`config.mk`:
```
export PLATFORM = asap7
export DESIGN_NAME = bus_arbiter_4x16
export DESIGN_NICKNAME = d
export VERILOG_FILES = /design/src/rtl/bus_arbiter_4x16.sv
export SDC_FILE = /design/constraint.sdc
export NUM_CORES = 1
export LEC_CHECK = 0
export BUFFER_PORTS_ARGS = -buffer_cell BUFx2_ASAP7_75t_R
export CORE_MARGIN = 1
export CORE_UTILIZATION = 45
export CORNER = TC
export CTS_CLUSTER_DIAMETER = 10
export DETAILED_ROUTE_END_ITERATION = 6
export GPL_TIMING_DRIVEN = 0
export PLACE_DENSITY_LB_ADDON = 0.08
export SYNTH_ARGS = -nofsm -noshare
export SYNTH_HDL_FRONTEND = slang
export SYNTH_SLANG_ARGS = --single-unit
```
`constraint.sdc`:
```
# times in ps, capacitances in fF
create_clock -name clk -period 643 [get_ports clk]
set_clock_uncertainty 10 [all_clocks]
set_input_delay 128.6 -clock clk [delete_from_list [all_inputs] [get_ports clk]]
set_output_delay 128.6 -clock clk [all_outputs]
set_load 2 [all_outputs]
```
`src/rtl/bus_arbiter_4x16.sv`:
```
// Round-robin arbiter sharing one 16-bit result bus between four requesters.
// A hold limit bounds each tenure, and one idle cycle always separates two owners.
module bus_arbiter_4x16 #(
  parameter int MAX_HOLD = 8,
  parameter int CNT_W    = 8
) (
  input  logic        clk,
  input  logic        reset_n,
  input  logic [3:0]  req,
  input  logic [15:0] data0,
  input  logic [15:0] data1,
  input  logic [15:0] data2,
  input  logic [15:0] data3,
  output logic [3:0]  gnt,
  output logic [1:0]  sel,
  output logic [15:0] bus_value,
  output logic        bus_valid
);

  typedef enum logic {IDLE, GRANT} state_t;

  localparam bit               LIMITED   = (MAX_HOLD != 0);
  localparam logic [CNT_W-1:0] HOLD_LAST = LIMITED ? CNT_W'(MAX_HOLD - 1) : '0;

  state_t           state;
  logic [1:0]       rr_ptr;
  logic [CNT_W-1:0] hold_cnt;
  logic [3:0]       rot;
  logic [1:0]       offset;
  logic [1:0]       winner;
  logic             release_now;
  logic [15:0]      mux_out;

  // Rotate req so that bit 0 is the rr_ptr requester, then take the first set bit.
  assign rot = 4'({req, req} >> rr_ptr);

  // NOTE: every signal assigned in always_comb gets a default first, so no latch can be inferred.
  always_comb begin
    offset = 2'd0;
    casez (rot)
      4'b???1: offset = 2'd0;
      4'b??10: offset = 2'd1;
      4'b?100: offset = 2'd2;
      default: offset = 2'd3;
    endcase
  end

  assign winner      = rr_ptr + offset;
  assign release_now = !req[sel] || (LIMITED && (hold_cnt == HOLD_LAST));

  // NOTE: state registers use non-blocking assignments so every flop samples pre-edge values.
  always_ff @(posedge clk or negedge reset_n) begin
    if (!reset_n) begin
      state    <= IDLE;
      gnt      <= 4'b0000;
      sel      <= 2'd0;
      rr_ptr   <= 2'd0;
      hold_cnt <= '0;
    end else begin
      case (state)
        IDLE: begin
          if (|req) begin
            state    <= GRANT;
            gnt      <= 4'b0001 << winner;
            sel      <= winner;
            hold_cnt <= '0;
          end
        end
        GRANT: begin
          if (release_now) begin
            // sel is left alone so the mux select stays stable through the idle cycle.
            state  <= IDLE;
            gnt    <= 4'b0000;
            rr_ptr <= sel + 2'd1;
          end else if (hold_cnt != '1) begin
            hold_cnt <= hold_cnt + 1'b1;
          end
        end
        default: state <= IDLE;
      endcase
    end
  end

  assign bus_valid = |gnt;

  always_comb begin
    mux_out = data0;
    case (sel)
      2'd0: mux_out = data0;
      2'd1: mux_out = data1;
      2'd2: mux_out = data2;
      2'd3: mux_out = data3;
      default: mux_out = data0;
    endcase
  end

  assign bus_value = bus_valid ? mux_out : 16'h0000;

endmodule

```
==> summary.md <==
| Metric | Value |
|---|---|
| Synth Cell Area | between 20 and 30 um^2 |
| Synth top area cells | DFFASRHQNx1, AO21x1, AND2x2, OA211x2, OR2x2 |
| Worst r2r dst | hold_cnt[7] |
| Max cap viols | 0 |
| Final period util | between 70% and 80% |
| CP Data Arrival Time | ~350 ps |
| Share of cells above drive strength 1 | approximately 58% |
| Cell depth of the worst min-delay path | 1 |
| Critical Path Stages | 7 |
| Buf/Inv on CP | 5 |
| Leak | about 0.029 uW |
| Hold Startpoint | hold_cnt[7] |
| Delay-heaviest family, CP | buffers and inverters |
| Hpwl dp | between 500 and 600 um |
| Hold Crit Class | reg2reg |
| Slew HR | roughly 71% |
| Syn Inst Count | roughly 250 |
| Power per cell area | ~9300 nW/um^2 |
| CP dominant cell by count | BUFx2 |
| Remaining antenna violation count | 0 |
| Drt wl/cell | ~1.7 um |
| Largest net degree at the start of global routing | 18 |
| # DRC | 0 |
| Vias in the first global route | around 2,500 |
| Gr ovfl total | 0 |
| Diodes inserted | 0 |
| Final Max Tran Viols | 0 |
| Placed Instance Area | around 37 um^2 |
| CTS max path bufs | 2 |
| Overall global routing resource usage | between 8 and 9% |
| Std-Cell Rows | 28 |
| Max stage delay on crit path | between 70 and 80 ps |
| Startpoint types | flop |
| Max VDD drop | between 0.0015 and 0.002 V |
| Initial Utilization | 47.29% |
| Port buffer count | 91 |
| CP max-delay cell | DFFASRHQNx1 |
| Final setup fails | 0 |
| Wl on M2 | roughly 240 um |
| Worst-path fanout max | 10 |
| CTS clock-pin slew for the worst setup and hold paths | just under 30 ps |
| Routability Congestion | about 0.55 |
| Post-CTS Setup Bufs | 0 |
| Post-route cell area | between 30 and 40 um^2 |
| Clock Tree Root | BUFx2 |
| Fill cells | 381 |
| PostCTS Resize Cnt | 0 |
| Routed M4 length | between 50 and 60 um |
| Hold_buf cts | 0 |
| Die Span Y | a little under 10 um |
| # IOs | 93 |
| Final critical-path required period | 485.5 ps |
| Wire length on M3 | between 300 and 400 um |
| DR iter-0 viols | 37 |
| Largest area contributor in the netlist | DFFASRHQNx1 |
| Critical path class | reg2out |
| Actual slew at the worst max-slew pin | 92.16 ps |
| Worst Reg-to-Reg Cells | 6 |
| Sequential cell area | ~6.4 um^2 |
| Via density | roughly 6.3 |
| Area grow syn2layout | 33.07% |
| Fmax | roughly 2 GHz |
| Max H-tree Level | 1 |
| First-pass GRT wire length | between 1 and 1.5 mm |
| CTS Buf Count | 3 |
| YS warnings | 1 |
| Reg2reg start | sel[0] |
| Count of different cell masters after synthesis | 29 |
| Crit. End Element | output port |
| CP required | ~500 ps |
| Hold path endpoint | hold_cnt[7] |
| Die area | slightly below 100 um^2 |
| Die X | around 9.9 um |
| Worst R2R Setup Slack | about 330 ps |
| CP Cell Sequence | BUFx2, INVx1, BUFx2, BUFx2, AO21x1, OA211x2, BUFx2 |
| CTS tree | built |
| Area of the multi-input gates | 19.22 um^2 |
| Clock Latency Late Sink | about 46 ps |
| Seq/Total Area, Yosys | 23.02% |
| Status | complete, no violations |
| CTS Sinks | 17 |
| Mean Syn Cell Area | 0.1143 um^2 |
| Setup_tns | 0 ps |
| Final hold vios | 0 |
| Number of synthesized register bits | 17 |
| Nets | 427 |
| Top cell type's share of synthesized area | about 23% |
| DRT Wirelength | just under 700 um |
| RSZ-0062 raised after global routing | no |
| DRT Pass-1 Iters | 3 |
| Routed via count | between 2,000 and 3,000 |
| Core area | 59.19 um^2 |
==> flip-flops by register name, indices dropped and copies added (netlist names) <==
signal    flops
hold_cnt      8
gnt           4
rr_ptr        2
state         1
sel           2
==> per-stage QoR <==
stage | total power [uW] | worst slack (ps) | utilization (%) | instances | hold WS (ps)
after floorplan | 274.6 | 252.0 | - | 261 | 47.65
after global placement | 332.0 | 211.9 | 62.44 | 408 | 50.74
after detailed placement | 333.9 | 211.0 | 62.44 | 408 | 52.05
after CTS | 349.6 | 155.2 | 62.93 | 412 | 50.85
after global routing | 363.1 | 143.1 | 62.93 | 412 | 52.52
final | 347.9 | 157.5 | 62.93 | 412 | 49.44
==> placed cells by master, fill, tap and decap left out, drive strengths merged <==
master	n
NOR3	4
XOR2	1
NAND2	12
AND3	2
AO21	44
AO31	2
OR5	1
OA21	4
BUF	114
OR3	9
TIEHI	17
AND2	43
OA211	19
AND4	1
AND5	1
NOR2	5
OA31	3
OR2	18
AOI22	2
OR4	5
AO32	2
AO22	1
OAI21	8
INV	16
AOI21	5
DFFASRHQN	17
==> worst max-delay path by stage <==
stage,startpoint,end
floorplan,sel[0],bus_value[15]
global placement,sel[0],bus_value[11]
detailed placement,sel[0],bus_value[8]
CTS,sel[0],bus_value[8]
global route,sel[0],bus_value[11]
finish,sel[0],bus_value[8]
==> worst register-to-register path, stage by stage (launching register included) <==
cell	delay, ps
DFFASRHQNx1	78
BUFx2	41
OA211x2	42
OR4x1	48
BUFx6f	28
OR4x1	41
AOI21x1	13
==> cell usage after synthesis <==
library cell	instances
BUFx2	16
AND3x1	2
OR5x1	1
AND2x2	43
BUFx3	1
XOR2x2	1
OR4x1	5
NOR3x1	4
BUFx6f	2
AO22x2	1
OAI21x1	8
OA31x2	3
NOR2x1	5
TIEHIx1	1
OR3x1	9
INVx1	15
DFFASRHQNx1	17
OR2x2	18
AOI22x1	2
OA21x2	4
OA211x2	19
AND4x1	1
AO21x1	44
NAND2x1	12
AOI21x1	5
AO32x1	2
AND5x1	1
AO31x2	2
INVx4	1
==> logic make-up (layout without fill, tap and decap cells) <==
logic type      count (synthesis)  in the layout  synth area share, %
compound gates                 90             90                34.95
other cells                     1             17               0.1563
simple gates                  101            101                33.13
xor+xnor                        1              1               0.5729
buf+inv                        35            130                8.177
flops                          17             17                23.02
==> layout make-up <==
cell class / count / share of cell area, %
inverters: 16 / 1.996
well taps: 56 / 4.384
multi-input cells: 192 / 51.59
plain buffers: 19 / 4.149
clock buffers: 4 / 0.7828
repair buffers: 91 / 17.81
flip-flops and latches: 17 / 17.30
tie cells: 17 / 1.996
==> power by group <==
part | internal, uW | switching (uW)
Combinational | 146 | 138
Clock | 6.35 | 9.90
Sequential | 40.4 | 7.40
==> routing by layer <==
metal	vias up	part of all wire, %	GRT usage [%]
M6	0	0	0
M4	60	7.9	2.811
M1	1057	-	-
M2	1303	35	16.91
M5	0	10	5.211
M7	-	0	0
M3	166	47	16.57
Power figures use the tool's default switching activity.
